==> src/rtl/inst_fetch_pkg.sv <==
// rtl/inst_fetch_pkg.sv - shared widths and FSM encodings for the fetch stage
package inst_fetch_pkg;

    localparam int DEF_PC_WIDTH     = 14;
    localparam int DEF_INST_WIDTH   = 18;
    localparam int DEF_OPCODE_WIDTH = 4;
    localparam int PERF_CNT_WIDTH   = 16;

    typedef enum logic [1:0] {
        S_RESET   = 2'b00,
        S_FETCH   = 2'b01,
        S_DISCARD = 2'b10
    } fetch_state_e;

endpackage

==> src/rtl/fetch_skid_buf.sv <==
// rtl/fetch_skid_buf.sv - one-entry {inst, pc} skid register with load/drain/clear
module fetch_skid_buf
    import inst_fetch_pkg::*;
#(
    parameter int INST_WIDTH = DEF_INST_WIDTH,
    parameter int PC_WIDTH   = DEF_PC_WIDTH
) (
    input  logic                  clk,
    input  logic                  rst_n,
    input  logic                  load,
    input  logic                  drain,
    input  logic                  clear,
    input  logic [INST_WIDTH-1:0] load_inst,
    input  logic [PC_WIDTH-1:0]   load_pc,
    output logic                  full,
    output logic [INST_WIDTH-1:0] inst,
    output logic [PC_WIDTH-1:0]   pc
);

    always_ff @(posedge clk or negedge rst_n) begin
        if (!rst_n) begin
            full <= 1'b0;
            inst <= '0;
            pc   <= '0;
        end else if (clear) begin
            full <= 1'b0;
        end else if (load) begin
            full <= 1'b1;
            inst <= load_inst;
            pc   <= load_pc;
        end else if (drain) begin
            full <= 1'b0;
        end
    end

endmodule

==> src/rtl/inst_fetch.sv <==
// rtl/inst_fetch.sv - fetch stage and IF/ID register; FETCH_PERF_CNT_EN adds perf counters
module inst_fetch
    import inst_fetch_pkg::*;
#(
    parameter int                 PC_WIDTH     = DEF_PC_WIDTH,
    parameter int                 INST_WIDTH   = DEF_INST_WIDTH,
    parameter int                 OPCODE_WIDTH = DEF_OPCODE_WIDTH,
    parameter logic [PC_WIDTH-1:0] RESET_PC    = '0
) (
    input  logic                    i_clk,
    input  logic                    i_rst_n,
    input  logic                    i_stall,
    input  logic                    i_redirect,
    input  logic [PC_WIDTH-1:0]     i_redirect_pc,
    output logic                    o_imem_req,
    output logic [PC_WIDTH-1:0]     o_imem_addr,
    input  logic                    i_imem_ready,
    input  logic [INST_WIDTH-1:0]   i_imem_rdata,
    output logic                    o_valid,
    output logic [INST_WIDTH-1:0]   o_inst,
    output logic [PC_WIDTH-1:0]     o_pc,
    output logic [OPCODE_WIDTH-1:0] o_opcode
`ifdef FETCH_PERF_CNT_EN
    ,
    output logic [PERF_CNT_WIDTH-1:0] o_perf_fetched,
    output logic [PERF_CNT_WIDTH-1:0] o_perf_bubbles
`endif
);

    fetch_state_e          state_q, state_d;
    logic [PC_WIDTH-1:0]   pc_q, pc_d;
    logic [PC_WIDTH-1:0]   hold_addr_q;
    logic                  accept, to_ifid, to_skid, drain;
    logic                  skid_full;
    logic [INST_WIDTH-1:0] skid_inst;
    logic [PC_WIDTH-1:0]   skid_pc;

    always_ff @(posedge i_clk or negedge i_rst_n) begin
        if (!i_rst_n) begin
            state_q     <= S_RESET;
            pc_q        <= RESET_PC;
            hold_addr_q <= RESET_PC;
        end else begin
            state_q <= state_d;
            pc_q    <= pc_d;
            if (state_q == S_FETCH && state_d == S_DISCARD)
                hold_addr_q <= pc_q;
        end
    end

    always_comb begin
        state_d     = state_q;
        pc_d        = pc_q;
        o_imem_req  = 1'b0;
        o_imem_addr = pc_q;
        case (state_q)
            S_RESET:   state_d = S_FETCH;
            S_FETCH:   o_imem_req = !skid_full;
            S_DISCARD: begin
                // the abandoned request must still complete on its original address
                o_imem_req  = 1'b1;
                o_imem_addr = hold_addr_q;
                if (i_imem_ready)
                    state_d = S_FETCH;
            end
            default:   state_d = S_RESET;
        endcase

        accept = (state_q == S_FETCH) && o_imem_req && i_imem_ready && !i_redirect;
        if (accept)
            pc_d = pc_q + PC_WIDTH'(1);

        if (i_redirect) begin
            pc_d = i_redirect_pc;
            if (state_q == S_FETCH && o_imem_req && !i_imem_ready)
                state_d = S_DISCARD;
        end

        // an accept only happens with the skid empty, so drain and accept never overlap
        to_ifid = accept && (!o_valid || !i_stall);
        to_skid = accept && !to_ifid;
        drain   = skid_full && !i_stall && !i_redirect;
    end

    always_ff @(posedge i_clk or negedge i_rst_n) begin
        if (!i_rst_n) begin
            o_valid <= 1'b0;
            o_inst  <= '0;
            o_pc    <= '0;
        end else if (i_redirect) begin
            o_valid <= 1'b0;
        end else if (to_ifid) begin
            o_valid <= 1'b1;
            o_inst  <= i_imem_rdata;
            o_pc    <= pc_q;
        end else if (drain) begin
            o_valid <= 1'b1;
            o_inst  <= skid_inst;
            o_pc    <= skid_pc;
        end else if (!i_stall) begin
            o_valid <= 1'b0;
        end
    end

    assign o_opcode = o_inst[INST_WIDTH-1 -: OPCODE_WIDTH];

    fetch_skid_buf #(
        .INST_WIDTH(INST_WIDTH),
        .PC_WIDTH  (PC_WIDTH)
    ) u_skid (
        .clk      (i_clk),
        .rst_n    (i_rst_n),
        .load     (to_skid),
        .drain    (drain),
        .clear    (i_redirect),
        .load_inst(i_imem_rdata),
        .load_pc  (pc_q),
        .full     (skid_full),
        .inst     (skid_inst),
        .pc       (skid_pc)
    );

`ifdef FETCH_PERF_CNT_EN
    logic [PERF_CNT_WIDTH-1:0] perf_fetched_q, perf_bubbles_q;

    always_ff @(posedge i_clk or negedge i_rst_n) begin
        if (!i_rst_n) begin
            perf_fetched_q <= '0;
            perf_bubbles_q <= '0;
        end else begin
            if ((to_ifid || drain) && perf_fetched_q != {PERF_CNT_WIDTH{1'b1}})
                perf_fetched_q <= perf_fetched_q + PERF_CNT_WIDTH'(1);
            if (!o_valid && !i_stall && perf_bubbles_q != {PERF_CNT_WIDTH{1'b1}})
                perf_bubbles_q <= perf_bubbles_q + PERF_CNT_WIDTH'(1);
        end
    end

    assign o_perf_fetched = perf_fetched_q;
    assign o_perf_bubbles = perf_bubbles_q;
`endif

endmodule

==> config.mk <==
export PLATFORM = ihp-sg13g2
export DESIGN_NAME = inst_fetch
export DESIGN_NICKNAME = d
export VERILOG_FILES = /design/src/rtl/inst_fetch_pkg.sv /design/src/rtl/fetch_skid_buf.sv /design/src/rtl/inst_fetch.sv
export SDC_FILE = /design/constraint.sdc
export NUM_CORES = 1
export LEC_CHECK = 0
export ABC_AREA = 1
export BUFFER_PORTS_ARGS = -buffer_cell sg13g2_buf_2
export CORE_UTILIZATION = 35
export CTS_CLUSTER_DIAMETER = 60
export DETAILED_ROUTE_END_ITERATION = 12
export HOLD_SLACK_MARGIN = 0.08
export MAX_ROUTING_LAYER = Metal4
export SYNTH_ARGS = -nofsm -noshare
export SYNTH_HDL_FRONTEND = slang
export SYNTH_HIERARCHICAL = 1
export SYNTH_SLANG_ARGS = --single-unit
==> constraint.sdc <==
create_clock -name i_clk -period 3.3 [get_ports i_clk]
set_clock_uncertainty 0.15 [all_clocks]
set_input_delay 0.66 -clock i_clk [delete_from_list [all_inputs] [get_ports i_clk]]
set_output_delay 0.66 -clock i_clk [all_outputs]
set_load 0.02 [all_outputs]
Yosys cells after proc, flatten, opt, wreduce, memory -nomap -nowiden
Cells that the tools add are included.
{"block": "op_classes", "add_sub_neg": 1, "n_eq_ne": 4, "muxes": 19, "n_bitwise": 1, "n_reduce_logical": 22}
{"cell": "$mux 14", "count": 5}
{"cell": "$mux 18", "count": 2}
{"cell": "$add 14x1->14 const B", "count": 1}
{"cell": "$logic_and 1x1->1", "count": 9}
{"cell": "$mux 1", "count": 7}
{"cell": "$logic_not 1->1", "count": 6}
{"cell": "$mux 2", "count": 3}
{"cell": "$pmux 2 s3", "count": 1}
{"cell": "$eq 2x2->1 const B", "count": 2}
{"cell": "$ne 4x1->1 const B", "count": 1}
{"cell": "$reduce_and 2->1", "count": 2}
{"cell": "$reduce_bool 2->1", "count": 2}
{"cell": "$reduce_bool 3->1", "count": 1}
{"cell": "$eq 2x1->1 const B", "count": 1}
{"cell": "$logic_not 2->1", "count": 1}
{"cell": "$pmux 1 s2", "count": 1}
{"cell": "$logic_or 1x1->1", "count": 1}
{"cell": "$not 1->1", "count": 1}
{"block": "totals", "regBits": 96, "input_bits": 37, "output_inout_bits": 52, "elab_cells": 56}

Logic depth before layout (Yosys ltp)
Gate-level depths: netlist (run 1).
{"block": "logic_depth", "ltp_word": 10, "mapped_depth": 13, "mapped_depth_nobuf": 11}

Modules after synthesis
Netlist (run 1), hierarchy kept.
{"module": "inst_fetch", "n_inst": 1, "cells_each": 362, "area_per_inst_um2": 5600.3, "seq_area_each_um2": 3086.3}
{"module": "fetch_skid_buf", "n_inst": 1, "cells_each": 144, "area_per_inst_um2": 2770.6, "seq_area_each_um2": 1616.6}

Least setup slack after synthesis (run 1)
No wires, ideal clock.
{"block": "synth_timing", "path_kind": "input to register", "start": "in i_imem_ready", "end": "reg u_skid.pc[12]", "setup_ns": 0.118, "t_arrival_ns": 1.566, "required_time_ns": 3.032, "setup_slack_ns": 1.466, "stages": 11, "path_buffers": 2, "path_cell_list": "inv_1 -> nor2_2 -> inv_2 -> nor2_2 -> inv_1 -> nor2_1 -> buf_8 -> nand2_2 -> buf_8 -> nand2_2 -> nand2_2"}
{"block": "synth_via", "elab_chain_cells": 6}
{"item": "from (decl)", "line_no": "inst_fetch.sv:17", "source": "input logic i_imem_ready,"}
{"item": "$logic_and 1x1->1 * (2 in series)", "line_no": "inst_fetch.sv:69", "source": "accept = (state_q == S_FETCH) && o_imem_req && i_imem_ready && !i_redirect;"}
{"item": "$logic_and 1x1->1", "line_no": "inst_fetch.sv:80", "source": "to_ifid = accept && (!o_valid || !i_stall);"}
{"item": "$logic_not 1->1", "line_no": "inst_fetch.sv:81", "source": "to_skid = accept && !to_ifid;"}
{"item": "$logic_and 1x1->1 *", "line_no": "inst_fetch.sv:81"}
{"item": "via to_skid", "line_no": "inst_fetch.sv:33", "source": "logic accept, to_ifid, to_skid, drain;"}
{"item": "$reduce_and 2->1 (no source line) *"}
{"item": "to (signal assigned)", "line_no": "fetch_skid_buf.sv:30", "source": "pc <= load_pc;"}
{"item": "to (decl)", "line_no": "fetch_skid_buf.sv:17", "source": "output logic [PC_WIDTH-1:0] pc"}
Mark *: on every way through the listed nets, which the timed path passes. The rest lies on a longest branch.
A chain may end at the register's enable or synchronous reset.

Worst setup path after layout (run 1)
{"block": "layout_timing", "start": "reg state_q[0]", "end": "out o_imem_addr[11]"}
{"block": "layout_via", "elab_chain_cells": 2}
{"item": "from (decl)", "line_no": "inst_fetch.sv:30", "source": "fetch_state_e state_q, state_d;"}
{"item": "from (signal assigned)", "line_no": "inst_fetch.sv:44", "source": "state_q <= state_d;"}
{"item": "$eq 2x2->1", "line_no": "inst_fetch.sv:56", "source": "case (state_q)"}
{"item": "$mux 14", "line_no": "inst_fetch.sv:56"}
{"item": "to (decl)", "line_no": "inst_fetch.sv:16", "source": "output logic [PC_WIDTH-1:0] o_imem_addr,"}
Every way passes these cells.

==> parameters.txt, run 1 <==
Parameter                              Value

Place
  Dpl hpwl    13000 um
  Weighted congestion reported at the end of routability-driven placement    around 0.63
  Buffers on Ports    just under 90
  Pre-CTS setup slack    roughly 1000 ps

Clock tree
  Clock insertion delay at the later pin of the skew report    290 ps
  Hold-fix buffers at CTS    0
  Cts bufs inserted    17
  Number of H-tree branching levels    4
  TritonCTS Sinks    between 90 and 100
  Post-CTS Setup Repair Bufs    0
  Total of cells resized after clock tree synthesis    0
  Number of buffers on the longest clock path    2
  CTS clock-pin slew for the worst setup and hold paths    30 ps
  Clock root buffer    sg13g2_buf_8
  TritonCTS clock tree    built

Floorplan
  Initial core utilization    between 30% and 40%
  Taps Inserted    0
  # IOs    just under 90
  Core Box Area    23300 um2
  Area of the die    36000 um2
  Vertical die dimension    around 190 um
  Core Rows    40
  Die outline width    about 190 um

Timing
  Total count of hold-check failures in the final report    0
  Final setup vio count    0
  Maximum achievable frequency    between 500 and 600 MHz
  Transition time at the pin with the least slew margin    between 400 and 500 ps
  Tightest slew margin relative to the limit    between 80 and 90%
  Slew Viols, Final    0
  Fraction of the cycle the final worst path needs    about three fifths
  Summed negative setup slack over all endpoints    0 ps
  Final worst path period need    approximately 2000 ps
  Number of max-fanout violations in the final report    1
  Setup repair after global routing missed its margin    false
  Final critical-path setup slack    ~1300 ps

Worst hold path
  Class of the most critical hold timing path    flip-flop to flip-flop
  Worst Hold End    u_skid/inst[8]$_DFFE_PN0P_
  Cell count of the worst hold path    2
  Hold wc startpoint    u_skid/inst[8]$_DFFE_PN0P_

Yosys
  Mean instance size in the synthesized netlist    roughly 17 um2
  Sequential area share after synthesis    a little under three fifths
  Main synth FF type    sg13g2_dfrbpq_1
  Combinational family with the most area after synthesis    simple AND/OR/NAND/NOR gates
  Post-synthesis simple-gate area fraction    between 20 and 25%
  Parity-gate share of the synthesized area counting xor and xnor cells    less than 1%
  Number of different library cells in the post-synthesis netlist    24
  Cells after synthesis    around 500
  Yosys warnings    4
  Syn Std Cell Area    between 8000 and 9000 um2
  Mux cell area share after synthesis    0%
  Synthesis-stage register bit count    96
  Mapped Nets    543
  Share of the synthesized area in compound gates (AO/OA/AOI/OAI)    around an eighth

Worst setup path
  Endpoint arrival time on the critical path    approximately 1200 ps
  Launching element type of the critical path    flip-flop
  Largest stage delay on the critical path    roughly 200 ps
  Number of cells on the worst reg-to-reg path    12
  Largest fanout on the critical path    7
  Required time of the worst setup path    approximately 2500 ps
  Reg-to-reg critical path startpoint    u_skid/full$_DFFE_PN0P_
  Capture instance of the worst register-to-register path    u_skid/inst[15]$_DFFE_PN0P_
  Max stage delay cell, worst path    sg13g2_dfrbpq_1
  Crit Path Category    flip-flop to output pin
  Reg-to-reg setup timing slack    roughly 1400 ps
  Critical Path End Type    output pin
  Ordered cell list for the critical path    inv_2, nand2_1, buf_1, buf_1, nor2_1, a21oi_1, buf_2
  Crit-path most repeated cell    sg13g2_buf_1

Layout
  Fraction of final layout cells sized beyond drive strength 1    between 20 and 30%
  Antenna cell count    0
  Number of nets at the end of the flow    between 600 and 700
  Commonest non-fill, non-tap cell in the layout    sg13g2_dfrbpq_1
  Commonest non-fill, non-tap cells in the layout    96 x sg13g2_dfrbpq_1, 88 x sg13g2_buf_2, 62 x sg13g2_nand2_2
  Layout-stage area growth over the synthesis result    19.1%

GRT
  Vias in the first global route    3977
  Wire length of the first global-routing pass    between 20000 and 30000 um
  Remaining global-route overflow    0
  Antenna violations before repair    0
  Pin count of the biggest net entering global routing    17
  Overall global routing resource usage    under 10%

Power and ir drop
  Sum of internal, switching and leakage power    0.00374 W
  Power per cell area    376 nW/um2
  Leakage power figure    about 890 nW
  Peak ir drop on the vdd network    6330 uV

Drt
  Detailed Route WL    about 16000 um
  Via total after detailed routing    3730
  Post-route DRC    0
  Post-detailed-route wirelength per cell    between 20 and 30 um
  Detailed-routing iteration count for the pre-antenna-repair pass    4
  Iteration-0 DRC count of the detailed router    between 150 and 200
  Count of antenna-violating nets left after detailed routing    0
  Vias per Instance    5.91

Flow run
  Max-capacitance violation count    0

Outcome
  Failing checks    fanout limit
  Result of the run    complete, but fails checks
[metal layers]
metal,vias up,share of wire [%],wire (um),GRT usage [%]
Metal1,1995,-,-,-
Metal5,-,0,0,-
Metal4,0,1.7,279,0
Metal2,1679,51,8370,15.2
Metal3,56,47,7700,10.5
[stage by stage]
| step | cells | hold slack (ps) | util (%) | cell area, um2 |
|---|---|---|---|---|
| after floorplan | 506 | 116 | - | 8370 |
| after global placement | 614 | 127 | 39.6 | 9220 |
| after detailed placement | 614 | 130 | 39.6 | 9220 |
| after CTS | 631 | 139 | 42.8 | 9970 |
| after global routing | 631 | 151 | 42.8 | 9970 |
| final | 631 | 137 | 42.8 | 9970 |
[cell usage after synthesis, types with 4 or more instances]
cell             instances  area (um2)
sg13g2_dfrbpq_1         96        4700
sg13g2_nand2_2          62         675
sg13g2_o21ai_1          57         517
sg13g2_nand2_1          56         406
sg13g2_nand3_1          44         399
sg13g2_nor2_1           40         290
sg13g2_a21oi_1          37         336
sg13g2_inv_1            36         196
sg13g2_a22oi_1          21         228
sg13g2_buf_1            17         123
sg13g2_buf_2            10        90.7
sg13g2_inv_2             5        36.3
sg13g2_xnor2_1           5        72.6
sg13g2_buf_8             4        94.3
sg13g2_nor3_2            4        65.3
[kinds of logic (layout without fill, tap and decap cells)]
logic type      count (synthesis)  in the layout
compound gates                116            116
simple gates                  214            214
buf+inv                        75            200
xor+xnor                        5              5
flops                          96             96
[critical path, delay by kind of cell (launching register included)]
kind | cells | cell delay (ps)
buffers and inverters | 4 | 480
DFF | 1 | 200
and+or+nand+nor | 2 | 130
AOI/OAI and AO/OA | 1 | 70
[worst max path at each step]
stage | endpoint | slack [ps] | start | cells past startpoint
5_1_grt | u_skid/inst[12]$_DFFE_PN0P_ | 1130 | i_imem_ready | 12
3_5_place_dp | u_skid/inst[12]$_DFFE_PN0P_ | 1040 | i_imem_ready | 12
2_1_floorplan | u_skid/pc[12]$_DFFE_PN0P_ | 1470 | i_imem_ready | 11
4_1_cts | o_imem_addr[10] | 1310 | state_q[0]$_DFF_PN0_ | 7
6_report | o_imem_addr[11] | 1310 | state_q[0]$_DFF_PN0_ | 7
3_3_place_gp | u_skid/inst[11]$_DFFE_PN0P_ | 1080 | i_imem_ready | 12
[report_power, final]
| group | switching, W | total (W) | internal [W] |
|---|---|---|---|
| Sequential | 0.000123 | 0.00210 | 0.00197 |
| Clock | 0.000338 | 0.00106 | 0.000725 |
| Combinational | 0.000351 | 0.000584 | 0.000233 |
| Total | 0.000813 | 0.00374 | 0.00293 |
[sequential cells by signal, indices dropped and copies added, names as in the netlist]
name / flops
u_skid/pc: 14
state_q: 2
hold_addr_q: 14
pc_q: 14
o_pc: 14
o_inst: 18
o_valid: 1
u_skid/inst: 18
u_skid/full: 1
[area by class of cell]
class                           instances  area, um2
Fill cell                            1426      13300
Sequential cell                        96       4700
Multi-Input combinational cell        335       3090
Timing Repair Buffer                  141       1180
Clock buffer                           17        749
Inverter                               42        243
Note: power is estimated with default switching activity, not from simulation.
==> inputs of run 2 (changes only) <==
==> constraint.sdc (replaced) <==
create_clock -name i_clk -period 1.82 [get_ports i_clk]
set_clock_uncertainty 0.15 [all_clocks]
set_input_delay 0.364 -clock i_clk [delete_from_list [all_inputs] [get_ports i_clk]]
set_output_delay 0.364 -clock i_clk [all_outputs]
set_load 0.02 [all_outputs]
==> run 2 against run 1 <==
Net effect:
- the flow still finishes with violations (fanout limit)
- first-iteration DRC count up 26%
- combinational power grew 85%
- flip-flop and latch count unchanged
- core utilization is 0.98 points higher
- routed wire length up 4.5%
- total power increased by 82%
- global-route usage is 0.31 points higher
- hold slack worse by 42 ps
- critical path depth unchanged
- count of clock-buffer cells in the layout is the same
- setup slack got worse by 1200 ps
- final cell count grew 4.1%
- largest power group unchanged
- highest routed layer unchanged
==> parameters.txt, run 2 (synthesis gave the netlist of run 1 again) <==
Parameter                              Value

Outcome
  Result of the run    complete, but fails checks
  Failing checks    fanout limit

Layout
  Fraction of final layout cells sized beyond drive strength 1    29.5% (+1.0 points)
  Antenna cell count    0 (unchanged)
  Commonest non-fill, non-tap cells in the layout    100 x sg13g2_buf_2, 95 x sg13g2_dfrbpq_1, 65 x sg13g2_buf_1
  Utilization of the core after routing    43.8% (+0.98 points)
  Number of nets at the end of the flow    696 (+3.9%)
  Count of filler cells inserted in the layout    1435 (+0.63%)
  Register cell area after layout    4700 um2 (about the same)
  Biggest regs    o_inst x18, u_skid/inst x18
  Area of the multi-input gates    3090 um2 (unchanged)
  Layout-stage area growth over the synthesis result    21.8%
  Commonest non-fill, non-tap cell in the layout    sg13g2_buf_2

Worst setup path
  Launching element type of the critical path    flip-flop
  Largest fanout on the critical path    8 (+1)
  Number of cells on the worst reg-to-reg path    9 (-3)
  Termination of the worst setup path    o_imem_addr[2]
  Reg-to-reg critical path startpoint    pc_q[1]$_DFFE_PN0P_
  Capture instance of the worst register-to-register path    pc_q[12]$_DFFE_PN0P_
  Startpoint of the most critical setup path    state_q[0]$_DFF_PN0_
  Reg-to-reg setup timing slack    130 ps (-1290 ps)
  Critical Path End Type    output pin
  Required time of the worst setup path    1310 ps (-1180 ps)
  Endpoint arrival time on the critical path    1200 ps (+20 ps)
  Crit Path Category    flip-flop to output pin

Clock tree
  TritonCTS clock tree    built
  Cts bufs inserted    17 (unchanged)
  Number of buffers on the longest clock path    2 (unchanged)
  Clock insertion delay at the later pin of the skew report    300 ps (about the same)
  Number of H-tree branching levels    4 (unchanged)
  Clock root buffer    sg13g2_buf_8
  TritonCTS Sinks    96 (unchanged)
  CTS clock-pin slew for the worst setup and hold paths    30 ps (about the same)

Power and ir drop
  Peak ir drop on the vdd network    16300 uV (+160%)
  Leakage power figure    879 nW (-1.8%)
  Power per cell area    668 nW/um2 (+78%)

Timing
  Final critical-path setup slack    110 ps (-1200 ps)
  Maximum achievable frequency    between 500 and 600 MHz
  Total count of hold-check failures in the final report    0 (unchanged)
  Final setup vio count    0 (unchanged)
  Number of max-fanout violations in the final report    1 (unchanged)
  Fin Hold WS    94.8 ps (-42.2 ps)
  Tightest slew margin relative to the limit    89.4% (+5.4 points)
  Final worst path period need    ~1700 ps
  Fraction of the cycle the final worst path needs    between 90% and 100%
  Slew Viols, Final    0 (unchanged)
  Transition time at the pin with the least slew margin    267 ps (-136 ps)

Place
  Weighted congestion reported at the end of routability-driven placement    0.625 (-1.1%)
  Pre-CTS setup slack    98.0 ps (-938 ps)
  Dpl hpwl    13100 um (+0.66%)
  Buffers on Ports    88 (unchanged)

Drt
  Count of antenna-violating nets left after detailed routing    0 (unchanged)
  Post-route DRC    0 (unchanged)
  Vias per Instance    5.87 (-0.69%)
  Detailed-routing iteration count for the pre-antenna-repair pass    4 (unchanged)
  Iteration-0 DRC count of the detailed router    212 (+26%)
  Post-detailed-route wirelength per cell    26.0 um (+0.36%)
  Detailed Route WL    17100 um (+4.5%)
  Via total after detailed routing    3857 (+3.4%)

GRT
  Remaining global-route overflow    0 (unchanged)
  Vias in the first global route    4140 (+4.1%)
  Antenna violations before repair    0 (unchanged)
  Pin count of the biggest net entering global routing    17 (unchanged)
  Wire length of the first global-routing pass    27000 um (+4.3%)
  Overall global routing resource usage    9.04% (+0.31 points)

Floorplan
  Area of the die    36000 um2 (unchanged)
  # IOs    89 (unchanged)
  Taps Inserted    0 (unchanged)
  Initial core utilization    35.9% (unchanged)
  Core Rows    40 (unchanged)
  Vertical die dimension    190 um (unchanged)
  Core Box Area    23300 um2 (unchanged)
  Die outline width    190 um (unchanged)

Worst hold path
  Class of the most critical hold timing path    input pin to flip-flop

Flow run
  Max-capacitance violation count    0 (unchanged)
## run 2: cell types whose count changed in the layout (fill, tap and decap cells not counted)
cell / previous run / this run
sg13g2_dfrbpq_1: 96 / 95
sg13g2_buf_1: 53 / 65
sg13g2_buf_4: 0 / 1
sg13g2_dlygate4sd3_1: 0 / 1
sg13g2_buf_2: 88 / 100
sg13g2_dfrbpq_2: 0 / 1
## run 2: repair_timing
action	4_1_cts	5_1_grt
hold buffers	1	0
hold endpoints to repair	1	0
endpoints found under the setup margin	0	48
setup buffers	0	16
resized for setup	0	5
## run 2: critical path, cell delays in order (launching register included)
cell,delay (ps)
sg13g2_dfrbpq_1,190
sg13g2_inv_2,40
sg13g2_nand2_1,100
sg13g2_buf_1,140
sg13g2_buf_1,170
sg13g2_nor2_1,60
sg13g2_a21oi_1,80
sg13g2_buf_2,120
## run 2: power by group
| group | switching (W) | total, W | internal, W |
|---|---|---|---|
| Sequential | 0.000219 | 0.00380 | 0.00358 |
| Combinational | 0.000647 | 0.00108 | 0.000432 |
| Clock | 0.000617 | 0.00193 | 0.00131 |
| Total | 0.00148 | 0.00681 | 0.00532 |
## run 2: cell type report
| cell class | instances | share of cell area, % |
|---|---|---|
| sequential | 96 | 46.1 |
| multi-input combinational | 335 | 30.3 |
| timing repair buffer | 167 | 13.8 |
| clock buffer | 17 | 7.35 |
| inverter | 42 | 2.38 |
## run 2: how the worst min path moves through the flow
stage	from	to	slack [ps]	cells after the start
after floorplan	u_skid/inst[13]$_DFFE_PN0P_	u_skid/inst[13]$_DFFE_PN0P_	120	2
after global placement	u_skid/inst[14]$_DFFE_PN0P_	u_skid/inst[14]$_DFFE_PN0P_	130	2
after detailed placement	u_skid/inst[7]$_DFFE_PN0P_	u_skid/inst[7]$_DFFE_PN0P_	130	2
after CTS	i_imem_rdata[0]	u_skid/inst[0]$_DFFE_PN0P_	80	3
after global routing	i_redirect_pc[8]	pc_q[8]$_DFFE_PN0P_	90	3
final	i_redirect_pc[8]	pc_q[8]$_DFFE_PN0P_	90	3
## run 2: metrics by stage
step	instance area (um2)	power (W)	cells	setup TNS, ps
final	10200	0.00681	657	0
after CTS	10100	0.00686	641	0
after global placement	9300	0.00488	623	0
after floorplan	8370	0.00442	506	0
after global routing	10200	0.00709	657	-10.1
after detailed placement	9300	0.00491	623	0
## run 2: metal layers
layer	wire (um)	global-route usage [%]	vias to the layer above
Metal1	-	-	2056
Metal2	8560	15.4	1741
Metal3	8250	11.1	60
Metal4	274	0	0
Metal5	0	-	-
==> inputs of run 3 (changes only) <==
--- a/config.mk
+++ b/config.mk
@@ -7,6 +7,7 @@
 export LEC_CHECK = 0
 export ABC_AREA = 1
 export BUFFER_PORTS_ARGS = -buffer_cell sg13g2_buf_2
+export CORE_MARGIN = 22
 export CORE_UTILIZATION = 35
 export CTS_CLUSTER_DIAMETER = 60
 export DETAILED_ROUTE_END_ITERATION = 12
==> constraint.sdc (replaced) <==
create_clock -name i_clk -period 2.15 [get_ports i_clk]
set_clock_uncertainty 0.15 [all_clocks]
set_input_delay 0.43 -clock i_clk [delete_from_list [all_inputs] [get_ports i_clk]]
set_output_delay 0.43 -clock i_clk [all_outputs]
set_load 0.02 [all_outputs]
==> run 3 against run 2 <==
Net effect:
- the flow still finishes with violations (fanout limit)
- count of clock-buffer cells in the layout stayed put
- die area is 9.7% higher
- final cell count is 3.3% lower
- hold slack better by 42 ps
- non-clock buffer count is 22 lower
- setup slack better by 260 ps
- critical path type unchanged
- largest cell class unchanged
- largest power group unchanged
==> parameters.txt, run 3 (synthesis gave the netlist of run 1 again) <==
Parameter                              Value

Power and ir drop
  Leakage power figure    895 nW (+1.9%)
  Clock share of power    28.4% (about the same)
  Power per cell area    577 nW/um2 (-14%)
  Switching fraction of total power    22.0% (+0.18 points)
  Net switching component of the power    0.00127 W (-15%)
  Share of total power in sequential cells    55.7% (about the same)
  Logic pwr share    15.9% (about the same)
  Internal    0.00450 W (-15%)
  Peak ir drop on the vdd network    17600 uV (+8.5%)

Clock tree
  Number of H-tree branching levels    4 (unchanged)
  Clock insertion delay at the later pin of the skew report    290 ps (about the same)
  Post-CTS Setup Repair Bufs    0 (unchanged)
  Clock root buffer    sg13g2_buf_8
  TritonCTS Sinks    96 (unchanged)
  CTS clock-pin slew for the worst setup and hold paths    30 ps (about the same)
  Cts bufs inserted    17 (unchanged)
  Hold-fix buffers at CTS    0 (-1)
  Number of buffers on the longest clock path    2 (unchanged)
  TritonCTS clock tree    built
  Total of cells resized after clock tree synthesis    0 (unchanged)

GRT
  Remaining global-route overflow    0 (unchanged)
  Wire length of the first global-routing pass    26300 um (-2.5%)
  Antenna violations before repair    0 (unchanged)
  Pin count of the biggest net entering global routing    17 (unchanged)
  Vias in the first global route    3986 (-3.7%)
  Overall global routing resource usage    8.18% (-0.86 points)

Layout
  Biggest regs    o_inst x18, u_skid/inst x18
  Fraction of final layout cells sized beyond drive strength 1    28.5% (-1.0 points)
  Commonest non-fill, non-tap cell in the layout    sg13g2_dfrbpq_1
  Final std cell area, no fill    10000 um2 (-1.9%)
  Count of filler cells inserted in the layout    1424 (-0.77%)
  Commonest non-fill, non-tap cells in the layout    96 x sg13g2_dfrbpq_1, 89 x sg13g2_buf_2, 62 x sg13g2_nand2_2
  Number of nets at the end of the flow    674 (-3.2%)
  Layout-stage area growth over the synthesis result    19.4%
  Antenna cell count    0 (unchanged)

Floorplan
  Taps Inserted    0 (unchanged)
  Die outline width    199 um (+4.7%)
  # IOs    89 (unchanged)
  Core Box Area    23400 um2 (+0.31%)
  Initial core utilization    35.8% (-0.11 points)
  Core Rows    40 (unchanged)
  Area of the die    39500 um2 (+9.7%)
  Vertical die dimension    199 um (+4.7%)

Worst setup path
  Reg-to-reg critical path startpoint    pc_q[0]$_DFFE_PN0P_
  Endpoint arrival time on the critical path    1200 ps (about the same)
  Launching element type of the critical path    flip-flop
  Required time of the worst setup path    1570 ps (+260 ps)
  Crit Path Category    flip-flop to output pin
  Largest fanout on the critical path    8 (unchanged)
  Reg-to-reg setup timing slack    380 ps (+250 ps)
  Critical Path End Type    output pin
  Startpoint of the most critical setup path    state_q[1]$_DFF_PN0_

Drt
  Detailed Route WL    17100 um (unchanged)
  Count of antenna-violating nets left after detailed routing    0 (unchanged)
  Vias per Instance    5.85 (-0.32%)
  Post-route DRC    0 (unchanged)
  Detailed-routing iteration count for the pre-antenna-repair pass    4 (unchanged)
  Iteration-0 DRC count of the detailed router    150 (-29%)
  Via total after detailed routing    3716 (-3.7%)
  Post-detailed-route wirelength per cell    26.9 um (+3.5%)

Place
  Weighted congestion reported at the end of routability-driven placement    0.637 (+2.0%)
  Dpl hpwl    13700 um (+4.8%)
  Pre-CTS setup slack    285 ps (+187 ps)
  Area post-placement    9250 um2 (-0.51%)
  Buffers on Ports    88 (unchanged)

Outcome
  Result of the run    complete, but fails checks
  Failing checks    fanout limit

Worst hold path
  Hold wc startpoint    o_inst[0]$_DFFE_PN0P_
  Class of the most critical hold timing path    flip-flop to flip-flop

Timing
  Final critical-path setup slack    370 ps (+260 ps)
  Transition time at the pin with the least slew margin    237 ps (-30.1 ps)
  Summed negative setup slack over all endpoints    0 ps (unchanged)
  Setup repair after global routing missed its margin    false
  Final worst path period need    between 1500 and 2000 ps
  Tightest slew margin relative to the limit    90.6% (+1.2 points)
  Final setup vio count    0 (unchanged)
  Maximum achievable frequency    562 MHz
  Number of max-fanout violations in the final report    1 (unchanged)
  Fraction of the cycle the final worst path needs    82.8%
  Slew Viols, Final    0 (unchanged)
  Total count of hold-check failures in the final report    0 (unchanged)

Flow run
  Max-capacitance violation count    0 (unchanged)
## run 3: changes by cell type in the layout (fill, tap and decap cells not counted), sizes merged
cell | before | now
dlygate4sd3 | 1 | 0
buf | 183 | 162
## run 3: power by group through the flow
stage          clock network, W  logic (W)  registers [W]
6_report                0.00164   0.000917        0.00321
5_1_grt                 0.00173    0.00102        0.00325
4_1_cts                 0.00166   0.000935        0.00322
3_5_place_dp                  0   0.000931        0.00323
3_3_place_gp                  0   0.000914        0.00322
2_1_floorplan                 0   0.000427        0.00331
## run 3: area by class of cell
type	instances	area, um2	area share, %
timing repair buffer	145	1210	12.1
multi-input combinational	335	3090	30.9
sequential	96	4700	47.0
clock buffer	17	749	7.50
inverter	42	243	2.43
## run 3: critical path, cell delays in order, from the launching register on
cell and delay, ps:
sg13g2_dfrbpq_1 210, sg13g2_nand2_1 160, sg13g2_buf_1 140, sg13g2_buf_1 150, sg13g2_nor2_1 90, sg13g2_a21oi_1 50
sg13g2_buf_2 120
## run 3: per-stage QoR
stage                     util, %  power, W  hold WS [ps]  instances
after global placement       39.6   0.00413           126        618
after global routing         42.8   0.00600           141        635
after floorplan                 -   0.00374           116        506
final                        42.8   0.00577           137        635
after CTS                    42.8   0.00581           139        635
after detailed placement     39.6   0.00416           130        618
## run 3: worst paths after layout
| check | endpoint | cells after the start |
|---|---|---|
| max | o_imem_addr[1] | 6 |
| min | o_inst[0]$_DFFE_PN0P_ | 2 |
| max reg2reg | pc_q[13]$_DFFE_PN0P_ | 10 |
| min reg2reg | o_inst[0]$_DFFE_PN0P_ | 2 |
| max in group asynchronous | o_inst[6]$_DFFE_PN0P_ | 4 |
| min in group asynchronous | u_skid/pc[1]$_DFFE_PN0P_ | 2 |
## run 3: routing by layer
| layer | global-route usage, % | vias to the layer above | routed length [um] |
|---|---|---|---|
| Metal1 | - | 2010 | - |
| Metal2 | 14.1 | 1666 | 9020 |
| Metal3 | 9.95 | 40 | 7950 |
| Metal4 | 0 | 0 | 121 |
| Metal5 | - | - | 0 |
